--- config.mk ---
export PLATFORM = asap7
export DESIGN_NAME = zone_req_arbiter
export DESIGN_NICKNAME = d
export VERILOG_FILES = /design/src/rtl/zone_req_arbiter.sv
export SDC_FILE = /design/constraint.sdc
export NUM_CORES = 1
export LEC_CHECK = 0
export BUFFER_PORTS_ARGS = -buffer_cell BUFx2_ASAP7_75t_R
export CAP_MARGIN = 25
export CORE_ASPECT_RATIO = 0.5
export CORE_MARGIN = 1
export CORE_UTILIZATION = 65
export CORNER = TC
export CTS_CLUSTER_SIZE = 8
export DETAILED_ROUTE_END_ITERATION = 10
export PLACE_DENSITY = 0.86
export SYNTH_ARGS = -nofsm -noshare
export SYNTH_HDL_FRONTEND = slang
export SYNTH_SLANG_ARGS = --single-unit
--- constraint.sdc ---
# times in ps, capacitances in fF
create_clock -name clk -period 1090 [get_ports clk]
set_clock_uncertainty 5 [all_clocks]
set_input_delay 109 -clock clk [delete_from_list [all_inputs] [get_ports clk]]
set_output_delay 109 -clock clk [all_outputs]
set_load 1 [all_outputs]
--- src/rtl/zone_req_arbiter.sv ---
// Round-robin arbiter for the six irrigation zones: grants one zone at a time
// as a registered select code, with min/max dwell and a closed-valve guard gap.
module zone_req_arbiter #(
   parameter int MIN_DWELL = 4,
   parameter int MAX_DWELL = 16,
   parameter int GUARD     = 2,
   parameter int CNT_W     = 8
) (
   input  logic       clk,
   input  logic       rst_n,
   input  logic       en,
   input  logic [5:0] req,
   output logic [2:0] S,
   output logic       grant_valid,
   output logic       busy
);

   typedef enum logic [1:0] {
      ST_IDLE  = 2'd0,
      ST_GRANT = 2'd1,
      ST_GUARD = 2'd2
   } state_t;

   localparam logic [CNT_W-1:0] MIN_M1   = CNT_W'(MIN_DWELL - 1);
   localparam logic [CNT_W-1:0] MAX_M1   = CNT_W'(MAX_DWELL - 1);
   localparam logic [CNT_W-1:0] GUARD_M1 = CNT_W'(GUARD - 1);

   state_t           state, state_nxt;
   logic [2:0]       idx, idx_nxt;
   logic [2:0]       ptr, ptr_nxt;
   logic [CNT_W-1:0] cnt, cnt_nxt;
   logic [2:0]       s_nxt;

   logic             found;
   logic [2:0]       pick;
   logic [2:0]       k;
   logic [5:0]       others;
   logic             release_now;

   function automatic logic [2:0] wrap_inc(input logic [2:0] v);
      return (v == 3'd5) ? 3'd0 : v + 3'd1;
   endfunction

   // Search ptr+1, ptr+2, ... so the last granted zone is looked at last.
   always_comb begin
      found = 1'b0;
      pick  = 3'd0;
      k     = ptr;
      for (int i = 0; i < 6; i++) begin
         k = wrap_inc(k);
         if (!found && req[k]) begin
            found = 1'b1;
            pick  = k;
         end
      end
   end

   always_comb begin
      others      = req & ~(6'b000001 << idx);
      release_now = !en
                    || (cnt >= MIN_M1 && !req[idx])
                    || (cnt >= MAX_M1 && others != 6'b000000);
   end

   always_comb begin
      state_nxt = state;
      idx_nxt   = idx;
      ptr_nxt   = ptr;
      cnt_nxt   = cnt;
      s_nxt     = 3'b000;
      case (state)
         ST_IDLE: begin
            if (en && found) begin
               state_nxt = ST_GRANT;
               idx_nxt   = pick;
               ptr_nxt   = pick;
               cnt_nxt   = '0;
               s_nxt     = pick + 3'd1;
            end
         end
         ST_GRANT: begin
            s_nxt = idx + 3'd1;
            if (release_now) begin
               state_nxt = ST_GUARD;
               cnt_nxt   = '0;
               s_nxt     = 3'b000;
            end else if (cnt < MAX_M1) begin
               // Saturate so a long uncontested grant never wraps below MIN_DWELL.
               cnt_nxt = cnt + 1'b1;
            end
         end
         ST_GUARD: begin
            if (cnt == GUARD_M1) begin
               state_nxt = ST_IDLE;
               cnt_nxt   = '0;
            end else begin
               cnt_nxt = cnt + 1'b1;
            end
         end
         default: begin
            state_nxt = ST_IDLE;
            cnt_nxt   = '0;
         end
      endcase
   end

   always_ff @(posedge clk or negedge rst_n) begin
      if (!rst_n) begin
         state       <= ST_IDLE;
         idx         <= 3'd0;
         ptr         <= 3'd5;
         cnt         <= '0;
         S           <= 3'b000;
         grant_valid <= 1'b0;
         busy        <= 1'b0;
      end else begin
         state       <= state_nxt;
         idx         <= idx_nxt;
         ptr         <= ptr_nxt;
         cnt         <= cnt_nxt;
         S           <= s_nxt;
         grant_valid <= (s_nxt != 3'b000);
         busy        <= (state_nxt != ST_IDLE);
      end
   end

endmodule

=== Word-level counts from Yosys, hierarchy flattened ===
Cells that the tools add are included.
Widths: inputs -> output; s select.

* Add/subtract/negate cells: 9
* $lt $le $gt $ge: 10
* Equal/unequal tests: 11
* Shifts and indexed selects: 1
* Muxes and demuxes: 44
* Bitwise operators: 2
* Reductions and logical operators: 23

{| class="wikitable"
|+ Operator list
! kind !! number
|-
| $mux 3 || 14
|-
| $mux 8 || 4
|-
| $lt 3x4->1 const B || 7
|-
| $add 3x1->3 const B || 8
|-
| $pmux 8 s3 || 1
|-
| $bmux 1 s3 || 7
|-
| $eq 3x3->1 const B || 6
|-
| $mux 1 || 13
|-
| $add 8x1->8 const B || 1
|-
| $eq 8x1->1 const B || 1
|-
| $ge 8x2->1 const B || 1
|-
| $ge 8x4->1 const B || 1
|-
| $logic_and 1x1->1 || 8
|-
| $lt 8x4->1 const B || 1
|-
| $logic_not 1->1 || 7
|-
| $and 6x6->6 || 1
|-
| $mux 2 || 3
|-
| $not 6->6 || 1
|-
| $pmux 2 s3 || 1
|-
| $pmux 3 s2 || 1
|-
| $reduce_bool 6->1 || 1
|-
| $shl 1x3->6 const A || 1
|-
| $reduce_and 2->1 || 2
|-
| $ne 3x3->1 const B || 1
|-
| other kinds (7) || 8
|}

* Register bits: 21
* Input port bits: 9
* Output and inout bits: 5
* Logic and storage cells: 107

=== Depth between registers and ports, before layout ===
Gate-level depths: netlist (run 1).

* Word-level depth: 24
* Mapped depth: 10
* Depth with buffers taken out: 8

=== Least setup slack after synthesis (run 1) ===
No wires, ideal clock.

* Path kind: input to register
* Start: input req[2]
* End: register grant_valid
* Library setup time: 8.2 ps
* Arrival time: 400.1 ps
* Required time: 1076.8 ps
* Slack: 676.7 ps
* Stages on the path: 8
* Buffers on the path: 0
* Path through: AND2x4 > AO21x2 > AO22x2 > OR4x1 > OA31x2 > OA211x2 > AO222x2 > OR5x1

* Longest elaborated chain between the ends: 22
* Elaborated cells on any way between the ends: 49
* Those cells by class: add/sub: 1; mux: 29; bitwise: 1; reduce/logical: 18

{| class="wikitable"
|+ RTL lines
! item !! RTL line !! text
|-
| from (decl) || 12 || <nowiki>input logic [5:0] req,</nowiki>
|-
| $bmux 1 s3 || 51 || <nowiki>if (!found && req[k]) begin</nowiki>
|-
| $mux 1 (implied by the code) || 51 ||
|-
| $mux 1 || 51 ||
|-
| $logic_not 1->1 || 51 ||
|-
| $logic_and 1x1->1 || 51 ||
|-
| $mux 1 || 51 ||
|-
| $logic_not 1->1 || 51 ||
|-
| $logic_and 1x1->1 || 51 ||
|-
| [... 7 more ...] || -- ||
|-
| $logic_not 1->1 || 51 ||
|-
| $logic_and 1x1->1 || 51 ||
|-
| $mux 3 or $mux 1 (tied branches) || 51 ||
|-
| $add 3x1->3 or $logic_and 1x1->1 (tied branches) || 78, 73 ||
|-
| $mux 3 || 73 || <nowiki>if (en && found) begin</nowiki>
|-
| $pmux 3 s2 (*) || 71 || <nowiki>case (state)</nowiki>
|-
| via s_nxt[2] || 32 || <nowiki>logic [2:0] s_nxt;</nowiki>
|-
| $reduce_bool 3->1 (*) || 122 || <nowiki>grant_valid <= (s_nxt != 3'b000);</nowiki>
|-
| to (signal assigned) || 122 ||
|-
| to (decl) || 14 || <nowiki>output logic grant_valid,</nowiki>
|}

Mark *: on every way through the listed nets, which the timed path passes. The rest lies on a longest branch. The select of a mux whose other input is x is not followed.
A chain may end at the register's enable or synchronous reset.

=== Worst setup path after layout (run 1) ===
* Start: register ptr[0]
* End: register cnt[6]

* Longest elaborated chain between the ends: 23
* Elaborated cells on any way between the ends: 49
* Those cells by class: add/sub: 6; eq/ne: 7; mux: 24; reduce/logical: 12

{| class="wikitable"
|+ RTL lines
! item !! RTL line !! text
|-
| from (decl) || 30 || <nowiki>logic [2:0] ptr, ptr_nxt;</nowiki>
|-
| from (signal assigned) || 119 || <nowiki>ptr <= ptr_nxt;</nowiki>
|-
| $add 3x1->3 or $eq 3x3->1 (tied branches) || 41 || <nowiki>return (v == 3'd5) ? 3'd0 : v + 3'd1;</nowiki>
|-
| $mux 3 (*) || 41 ||
|-
| branches (longest 17 deep; another with $add 3x1->3) || -- ||
|-
| $mux 1 (*) || 51 ||
|-
| $logic_and 1x1->1 (*) || 73 ||
|-
| $ne 2x2->1 (no line) (*) || -- ||
|-
| $reduce_and 2->1 (no line) (*) || -- ||
|-
| to (signal assigned) || 120 || <nowiki>cnt <= cnt_nxt;</nowiki>
|-
| to (decl) || 31 || <nowiki>logic [CNT_W-1:0] cnt, cnt_nxt;</nowiki>
|}

Every way passes the cells marked *. The select of a mux whose other input is x is not followed.

==> impl_metrics.env, run 1 <==
export IMPL_via_per_inst=8.02
export IMPL_firstDrtPassIters=4
export IMPL_initial_utilization_pct=66.6
export IMPL_max_freq_mhz=1980
export IMPL_clock_path_buffers=2
export IMPL_route_m4_wl_um=58
export IMPL_routedWlPerCell_um=1.92
export IMPL_fillers=223
export IMPL_ir_drop_uv=2050
export IMPL_path_max_fanout=19
export IMPL_highest_signal_layer="M5"
export IMPL_ys_flop_type="DFFASRHQNx1"
export IMPL_max_slew_margin_rel_pct=42.4
export IMPL_holdBufCountCts=0
export IMPL_tns_ps=0
export IMPL_drtAntennaViolNets=0
export IMPL_fin_crit_ps=506
export IMPL_grt_pass1_wl_um=902
export IMPL_cts_resized=0
export IMPL_powerDensity_mw_per_mm2=6540
export IMPL_syn_area_per_cell_um2=0.129
export IMPL_yosysWarnings=1
export IMPL_hold_path_class="reg -> reg"
export IMPL_portBuffers=13
export IMPL_routabilityCongestion=0.558
export IMPL_final_max_slew_viol_count=0
export IMPL_synthCells=221
export IMPL_min_from="cnt[0]$_DFFE_PN0P_"
export IMPL_total_power_mw=0.203
export IMPL_critPathKind="reg -> reg"
export IMPL_hold_viol=0
export IMPL_drive_above_1_share_pct=29.3
export IMPL_cap_violations=0
export IMPL_drc_errors=0
export IMPL_wl_m2_um=203
export IMPL_pin_count=14
export IMPL_setup_viol=0
export IMPL_cts_sinks=20
export IMPL_rsz0062_at_grt="no"
export IMPL_root_buffer="BUFx2"
export IMPL_power_static_leakage_nw=20.9
export IMPL_required_ps=1117
export IMPL_syn_to_final_growth_pct=8.68
export IMPL_synth_distinct_cells=43
export IMPL_final_area_um2=31.0
export IMPL_fin_ws_ps=584
export IMPL_dp_slack_ps=602
export IMPL_clock_latency_ps=47
export IMPL_dpl_cell_area_um2=30.6
export IMPL_die_w_um=11.4
export IMPL_dp_hpwl_um=419
export IMPL_fin_crit_sh_pct=46.4
export IMPL_grt_max_degree=21
export IMPL_post_cts_setup_buffers=0
export IMPL_rows=17
export IMPL_rr_startpoint="ptr[0]$_DFFE_PN1P_"
export IMPL_grt_usage_pct=9.15
export IMPL_grt_pass1_vias=1950
export IMPL_num_vias=2269
export IMPL_post_route_util_pct=72.4
export IMPL_arrival_ps=532
export IMPL_end_kind="flip-flop"
export IMPL_synthArstFlopShare_pct=100
export IMPL_outcome="finished clean"
export IMPL_cts_htree_levels=1
export IMPL_synth_area_um2=28.5
export IMPL_startpoint_type="flip-flop"
export IMPL_antennaDiodeCount=0
export IMPL_die_y_um=6.69
export IMPL_grt_ovfl_total=0
export IMPL_wirelength_um=542
export IMPL_critPathLaunch="ptr[0]$_DFFE_PN1P_"
export IMPL_path_clk_slew_ps=34
export IMPL_drtIter0Drc=52
export IMPL_fin_nets=259
export IMPL_dieArea_um2=76.0
export IMPL_yosysSeqAreaShare_pct=26.6
export IMPL_worstMarginPinSlew_ps=184
export IMPL_cts_tree="built"
export IMPL_wl_m3_um=269
export IMPL_cts_buffers=3
export IMPL_ys_ff_latch=20
export IMPL_core_area_um2=42.9
critical path, cell delays in order (launching register included):
cell	delay, ps
DFFASRHQNx1	138
NOR2x1	40
AOI21x1	44
NOR3x1	58
OA211x2	47
AND3x1	34
OR4x1	57
XOR2x2	40
AND2x2	19
stage by stage:
stage / hold WS (ps) / std cells
finish: 56.0 / 283
global route: 56.6 / 283
CTS: 54.4 / 283
detailed placement: 56.5 / 279
global placement: 55.3 / 279
floorplan: 52.6 / 240
metal layers:
layer  vias up  global-route usage, %
M5           0                   1.37
M3         160                   18.5
M2        1231                   22.7
M1         862                      -
M7           -                      0
M4          16                   1.79
M6           0                      0
cell usage after synthesis (2+ instances only):
master        n  area (µm²)
OA21x2        7       0.714
OR2x2         5       0.437
AOI211x1      2       0.350
OAI22x1       2       0.292
OR5x1         2       0.233
AND4x1        3       0.306
DFFASRHQNx1  20        7.58
AOI21x1       5       0.583
INVx1        20       0.875
OR3x1        11       0.962
AND2x4        5       0.729
AO211x2       2       0.467
AND2x2       12        1.05
AND3x1       18        1.57
AO32x1        8       0.933
AO222x2       3       0.525
NAND2x1      18        1.57
BUFx3         2       0.175
XOR2x2        2       0.321
NOR3x1        4       0.642
OA31x2        2       0.437
OAI21x1       6       0.700
AO31x2        2       0.467
OA211x2       7       0.816
NAND3x1       5       0.802
AO21x1       14        1.22
AO221x1       3       0.437
NOR2x1        6       0.525
BUFx2         5       0.365
AOI22x1       3       0.437
OA222x2       2       0.350
OR4x1         4       0.408
report_power, final:
group | switching, mW | internal [mW]
sequential | 0.0159 | 0.0279
combinational | 0.0775 | 0.0690
clock | 0.00668 | 0.00591
worst paths after layout:
check,slack (ps),cells past startpoint,endpoint
worst max-delay path,584,8,cnt[6]$_DFFE_PN0P_
worst min-delay path,56,1,cnt[0]$_DFFE_PN0P_
worst max register to register,584,8,cnt[6]$_DFFE_PN0P_
worst min register to register,56,1,cnt[0]$_DFFE_PN0P_
max in group asynchronous,970,1,ptr[0]$_DFFE_PN1P_
min in group asynchronous,62,1,cnt[1]$_DFFE_PN0P_
placed cells by master, fill, tap and decap left out, types with 3 or more instances in the layout:
master / netlist / routed
DFFASRHQNx1: 20 / 20
NAND2x1: 18 / 18
NOR3x1: 4 / 4
AND3x1: 18 / 18
AO21x1: 14 / 14
OR3x1: 11 / 11
AND2x2: 12 / 12
AO221x1: 3 / 3
OA211x2: 7 / 7
AOI21x1: 5 / 5
NAND3x1: 5 / 5
NOR2x1: 6 / 6
OR4x1: 4 / 4
AO222x2: 3 / 3
OR2x2: 5 / 5
AND2x4: 5 / 5
BUFx2: 5 / 16
AOI22x1: 3 / 3
OA21x2: 7 / 7
INVx1: 20 / 20
AND4x1: 3 / 3
OAI21x1: 6 / 6
TIEHIx1: 1 / 20
AO32x1: 8 / 8
cell families after synthesis:
family	after synthesis	synth area share (%)
xor gates and xnor gates	3	1.69
DFF	20	26.6
and+or+nand+nor	95	33.2
AOI/OAI and AO/OA	72	32.4
other	1	0.153
buffers and inverters	30	5.98
registers in the layout, indices dropped and copies added, names as in the netlist:
name / cells
busy: 1
grant_valid: 1
idx: 3
cnt: 8
ptr: 2
S: 3
state: 2
final cells by class:
class / count / area, µm² / area share [%]
Clock buffer: 4 / 0.394 / 1.27
Inverter: 22 / 1.02 / 3.29
Tie cell: 20 / 0.875 / 2.82
Multi-Input combinational cell: 170 / 19.2 / 61.9
Tap cell: 34 / 0.991 / 3.20
Timing Repair Buffer: 13 / 0.948 / 3.05
Sequential cell: 20 / 7.58 / 24.4
Power figures use the tool's default switching activity.
==> run 2, diff against run 1 <==
--- a/config.mk
+++ b/config.mk
@@ -9,11 +9,11 @@
 export CAP_MARGIN = 25
 export CORE_ASPECT_RATIO = 0.5
 export CORE_MARGIN = 1
-export CORE_UTILIZATION = 65
+export CORE_UTILIZATION = 61
 export CORNER = TC
 export CTS_CLUSTER_SIZE = 8
 export DETAILED_ROUTE_END_ITERATION = 10
-export PLACE_DENSITY = 0.86
+export PLACE_DENSITY = 0.82
 export SYNTH_ARGS = -nofsm -noshare
 export SYNTH_HDL_FRONTEND = slang
 export SYNTH_SLANG_ARGS = --single-unit
==> constraint.sdc (replaced) <==
# times in ps, capacitances in fF
create_clock -name clk -period 470 [get_ports clk]
set_clock_uncertainty 5 [all_clocks]
set_input_delay 47 -clock clk [delete_from_list [all_inputs] [get_ports clk]]
set_output_delay 47 -clock clk [all_outputs]
set_load 1 [all_outputs]
==> impl_metrics.env, run 2 (synthesized netlist as in run 1, its figures left out) <==
export IMPL_outcome="finished with violations"
export IMPL_violations="negative hold slack"
export IMPL_hold_path_class="in -> async"
export IMPL_arrival_ps=462
export IMPL_fillers=240
export IMPL_wirelength_um=564
export IMPL_drive_above_1_share_pct=30.2
export IMPL_path_max_fanout=9
export IMPL_routedWlPerCell_um=1.97
export IMPL_cpMaxStageDelayCell="DFFASRHQNx1"
export IMPL_grt_ovfl_total=0
export IMPL_hold_viol=2
export IMPL_syn_to_final_growth_pct=9.50
export IMPL_max_freq_mhz=2290
export IMPL_fin_nets=263
export IMPL_fin_crit_sh_pct=92.9
export IMPL_pin_count=14
export IMPL_ir_drop_uv=4780
export IMPL_clock_latency_ps=47
export IMPL_final_max_slew_viol_count=0
export IMPL_die_y_um=6.84
export IMPL_critPathKind="reg -> reg"
export IMPL_required_ps=496
export IMPL_multi_input_area_um2=19.2
export IMPL_grt_pass1_wl_um=923
export IMPL_antennaDiodeCount=0
export IMPL_cap_violations=0
export IMPL_layout_common_cells="20 x DFFASRHQNx1, 20 x TIEHIx1, 20 x INVx1"
export IMPL_regArea_um2=7.58
export IMPL_cts_tree="built"
export IMPL_max_stage_delay_ps=92
export IMPL_wl_m2_um=206
export IMPL_fin_ws_ps=33.2
export IMPL_powerDensity_mw_per_mm2=15000
export IMPL_dieArea_um2=79.8
export IMPL_drc_errors=0
export IMPL_startpoint_type="flip-flop"
export IMPL_largestRegisters="cnt x8, S x3, idx x3"
export IMPL_num_vias=2310
export IMPL_crit_chain="AND2x4 -> AOI21x1 -> NOR3x1 -> OA211x2 -> AND3x1 -> OR4x1 -> XOR2x2 -> AND2x2"
export IMPL_largest_reg_flops=8
export IMPL_worstMarginPinSlew_ps=104
export IMPL_path_clk_slew_ps=34
export IMPL_rows=17
export IMPL_holdBufCountCts=0
export IMPL_hold_ws_ps=-0.355
export IMPL_post_cts_setup_buffers=0
export IMPL_cts_buffers=3
export IMPL_cts_htree_levels=1
export IMPL_via_per_inst=8.08
export IMPL_firstDrtPassIters=3
export IMPL_max_slew_margin_rel_pct=67.4
export IMPL_core_area_um2=44.1
export IMPL_dp_slack_ps=43.3
export IMPL_drtIter0Drc=96
export IMPL_route_m4_wl_um=68
export IMPL_dp_cells=283
export IMPL_clock_path_buffers=2
export IMPL_setup_viol=0
export IMPL_power_static_leakage_nw=21.2
export IMPL_final_cells=286
export IMPL_die_w_um=11.7
export IMPL_grt_pass1_vias=2024
export IMPL_grt_usage_pct=9.06
export IMPL_tns_ps=0
export IMPL_routabilityCongestion=0.534
export IMPL_critical_path_top_delay_family="simple AND/OR/NAND/NOR gates"
export IMPL_crit_buf_inv=0
export IMPL_portBuffers=13
export IMPL_rsz0062_at_grt="no"
export IMPL_cts_resized=0
export IMPL_cts_sinks=20
export IMPL_total_power_mw=0.470
export IMPL_grt_max_degree=21
export IMPL_initial_utilization_pct=64.7
export IMPL_fin_crit_ps=437
export IMPL_wl_m3_um=275
export IMPL_end_kind="flip-flop"
export IMPL_drtAntennaViolNets=0
export IMPL_largest_register="cnt"
export IMPL_root_buffer="BUFx2"
export IMPL_dp_hpwl_um=446
-- run 2: changes by cell type in the layout (fill, tap and decap cells not counted), sizes merged --
| cell | delta |
|---|---|
| BUF | +3 |
-- run 2: cell type report --
cell class	count	area share (%)
Clock buffer	3	0.700
Multi-Input combinational cell	170	61.5
Tie cell	20	2.80
Timing Repair Buffer	17	4.34
Inverter	22	3.26
Sequential cell	20	24.3
Tap cell	34	3.17
-- run 2: final timing paths --
path / from / slack [ps] / to / cells past startpoint
min reg2reg: cnt[0]$_DFFE_PN0P_ / 55 / cnt[0]$_DFFE_PN0P_ / 1
min: rst_n / -0.4 / idx[0]$_DFFE_PN0P_ / 1
min in group clk: cnt[0]$_DFFE_PN0P_ / 55 / cnt[0]$_DFFE_PN0P_ / 1
max: idx[1]$_DFFE_PN0P_ / 33 / cnt[6]$_DFFE_PN0P_ / 8
max in group asynchronous: rst_n / 413 / ptr[0]$_DFFE_PN1P_ / 1
max reg2reg: idx[1]$_DFFE_PN0P_ / 33 / cnt[6]$_DFFE_PN0P_ / 8
-- run 2: layer usage --
metal  vias up  track usage, %  part of all wire, %
M1         869               -                    -
M2        1255            22.1                   37
M3         172            18.5                   49
M4          14            1.51                   12
M5           0            1.62                  2.5
M6           0               0                    0
M7           -               0                    0
-- run 2: stage by stage --
stage | utilization (%) | instance area, µm² | hold slack (ps)
floorplan | - | 29.4 | 15.3
global placement | 70.4 | 31.0 | 54.9
detailed placement | 70.4 | 31.0 | 56.4
CTS | 70.9 | 31.3 | 1.63
global route | 70.9 | 31.3 | 1.84
finish | 70.9 | 31.3 | -0.355
-- run 2: where the power goes --
part           switching [mW]  total [mW]  internal (mW)
sequential             0.0194      0.0840         0.0646
clock                  0.0149      0.0216        0.00669
combinational           0.198       0.364          0.166
==> run 3, diff against run 2 <==
--- a/config.mk
+++ b/config.mk
@@ -7,13 +7,14 @@
 export LEC_CHECK = 0
 export BUFFER_PORTS_ARGS = -buffer_cell BUFx2_ASAP7_75t_R
 export CAP_MARGIN = 25
-export CORE_ASPECT_RATIO = 0.5
+export CORE_ASPECT_RATIO = 0.8
 export CORE_MARGIN = 1
 export CORE_UTILIZATION = 61
 export CORNER = TC
 export CTS_CLUSTER_SIZE = 8
 export DETAILED_ROUTE_END_ITERATION = 10
 export PLACE_DENSITY = 0.82
+export SLEW_MARGIN = 40
 export SYNTH_ARGS = -nofsm -noshare
 export SYNTH_HDL_FRONTEND = slang
 export SYNTH_SLANG_ARGS = --single-unit
==> impl_metrics.env, run 3 (synthesized netlist as in run 1, its figures left out) <==
export IMPL_cts_sinks=20
export IMPL_core_area_um2=45.2
export IMPL_fin_crit_sh_pct=92.8
export IMPL_tns_ps=0
export IMPL_syn_to_final_growth_pct=10.5
export IMPL_critPathKind="reg -> reg"
export IMPL_drtIter0Drc=72
export IMPL_grt_pass1_vias=2002
export IMPL_via_per_inst=7.47
export IMPL_die_w_um=9.65
export IMPL_end_kind="flip-flop"
export IMPL_drive_above_1_share_pct=30.4
export IMPL_cap_violations=0
export IMPL_grt_pass1_wl_um=933
export IMPL_setup_viol=0
export IMPL_rsz0062_at_grt="no"
export IMPL_path_clk_slew_ps=39
export IMPL_grt_ovfl_total=0
export IMPL_arrival_ps=465
export IMPL_wirelength_um=562
export IMPL_routedWlPerCell_um=1.89
export IMPL_num_vias=2219
export IMPL_dieArea_um2=78.3
export IMPL_final_cells=297
export IMPL_portBuffers=13
export IMPL_dp_hpwl_um=439
export IMPL_powerDensity_mw_per_mm2=14900
export IMPL_path_max_fanout=19
export IMPL_cts_tree="built"
export IMPL_firstDrtPassIters=3
export IMPL_rr_startpoint="ptr[0]$_DFFE_PN1P_"
export IMPL_hold_viol=0
export IMPL_rows=22
export IMPL_r2r_cells=9
export IMPL_pin_count=14
export IMPL_ir_drop_uv=4860
export IMPL_grt_usage_pct=9.26
export IMPL_cts_htree_levels=1
export IMPL_die_y_um=8.12
export IMPL_layout_common_cells="20 x DFFASRHQNx1, 20 x TIEHIx1, 20 x INVx1"
export IMPL_drc_errors=0
export IMPL_final_max_slew_viol_count=0
export IMPL_fin_crit_ps=436
export IMPL_required_ps=499
export IMPL_r2r_end="cnt[6]$_DFFE_PN0P_"
export IMPL_largest_register="cnt"
export IMPL_clock_path_buffers=2
export IMPL_fin_nets=263
export IMPL_antennaDiodeCount=0
export IMPL_routabilityCongestion=0.557
export IMPL_worstMarginPinSlew_ps=105
export IMPL_drtAntennaViolNets=0
export IMPL_clock_latency_ps=49
export IMPL_grt_max_degree=21
export IMPL_hold_path_class="in -> async"
export IMPL_dp_cells=292
export IMPL_initial_utilization_pct=63.1
export IMPL_outcome="finished clean"
export IMPL_ff2ff_setup_slack_ps=34
export IMPL_cts_buffers=3
export IMPL_max_slew_margin_rel_pct=67.2
export IMPL_largest_reg_flops=8
export IMPL_max_freq_mhz=2290
export IMPL_largestRegisters="cnt x8, S x3, idx x3"
export IMPL_power_static_leakage_nw=21.2
export IMPL_fillers=254
export IMPL_startpoint_type="flip-flop"
export IMPL_root_buffer="BUFx2"
-- run 3: layer usage --
metal  up-vias  track usage (%)  routed length (µm)
M4          13             2.05                  65
M2        1191             25.0                 219
M5           0             1.85                  13
M3         145             16.6                 264
M1         870                -                   -
M7           -                0                   0
M6           0                0                   0
-- run 3: timing repair --
item                                    in CTS  in global routing
setup buffers                                0                  0
endpoints found under the setup margin       0                  0
hold buffers                                 1                  0
resized for setup                            0                  0
hold endpoints to repair                    18                  0
-- run 3: worst max path at each step --
stage | startpoint | end | depth (start not counted)
2_1_floorplan | idx[1]$_DFFE_PN0P_ | grant_valid$_DFF_PN0_ | 8
3_3_place_gp | ptr[0]$_DFFE_PN1P_ | grant_valid$_DFF_PN0_ | 9
3_5_place_dp | ptr[0]$_DFFE_PN1P_ | grant_valid$_DFF_PN0_ | 9
4_1_cts | ptr[0]$_DFFE_PN1P_ | grant_valid$_DFF_PN0_ | 9
5_1_grt | ptr[0]$_DFFE_PN1P_ | cnt[6]$_DFFE_PN0P_ | 9
6_report | ptr[0]$_DFFE_PN1P_ | cnt[6]$_DFFE_PN0P_ | 9
-- run 3: cell type report --
type                       count  area (µm²)  share of cell area, %
timing repair buffer          17        1.28                   4.07
tap                           44        1.28                   4.07
clock buffer                   3       0.219                  0.693
tie                           20       0.875                   2.77
sequential                    20        7.58                   24.0
multi-input combinational    170        19.2                   60.9
clock inverter                 1      0.0729                  0.231
inverter                      22        1.02                   3.23
-- run 3: power by group --
part | internal, mW | total [mW] | switching (mW)
sequential | 0.0646 | 0.0843 | 0.0198
combinational | 0.163 | 0.362 | 0.199
clock | 0.00753 | 0.0243 | 0.0168
-- run 3: worst max-delay path, cell delays in order, from the launching register on --
cell,delay (ps)
DFFASRHQNx1,62
BUFx3,42
NOR2x1,25
AOI21x1,40
NOR3x1,50
OA211x2,46
AND3x1,32
OR4x1,55
XOR2x2,39
AND2x2,19
-- run 3: metrics by stage --
stage	setup WS (ps)	util [%]	area [µm²]	hold WS [ps]	power, mW
floorplan	70.6	-	29.4	15.3	0.406
global placement	43.9	69.0	31.2	55.6	0.442
detailed placement	41.2	69.0	31.2	55.0	0.443
CTS	37.6	69.8	31.6	13.2	0.468
global route	21.6	69.8	31.6	13.4	0.488
finish	34.0	69.8	31.6	11.8	0.470
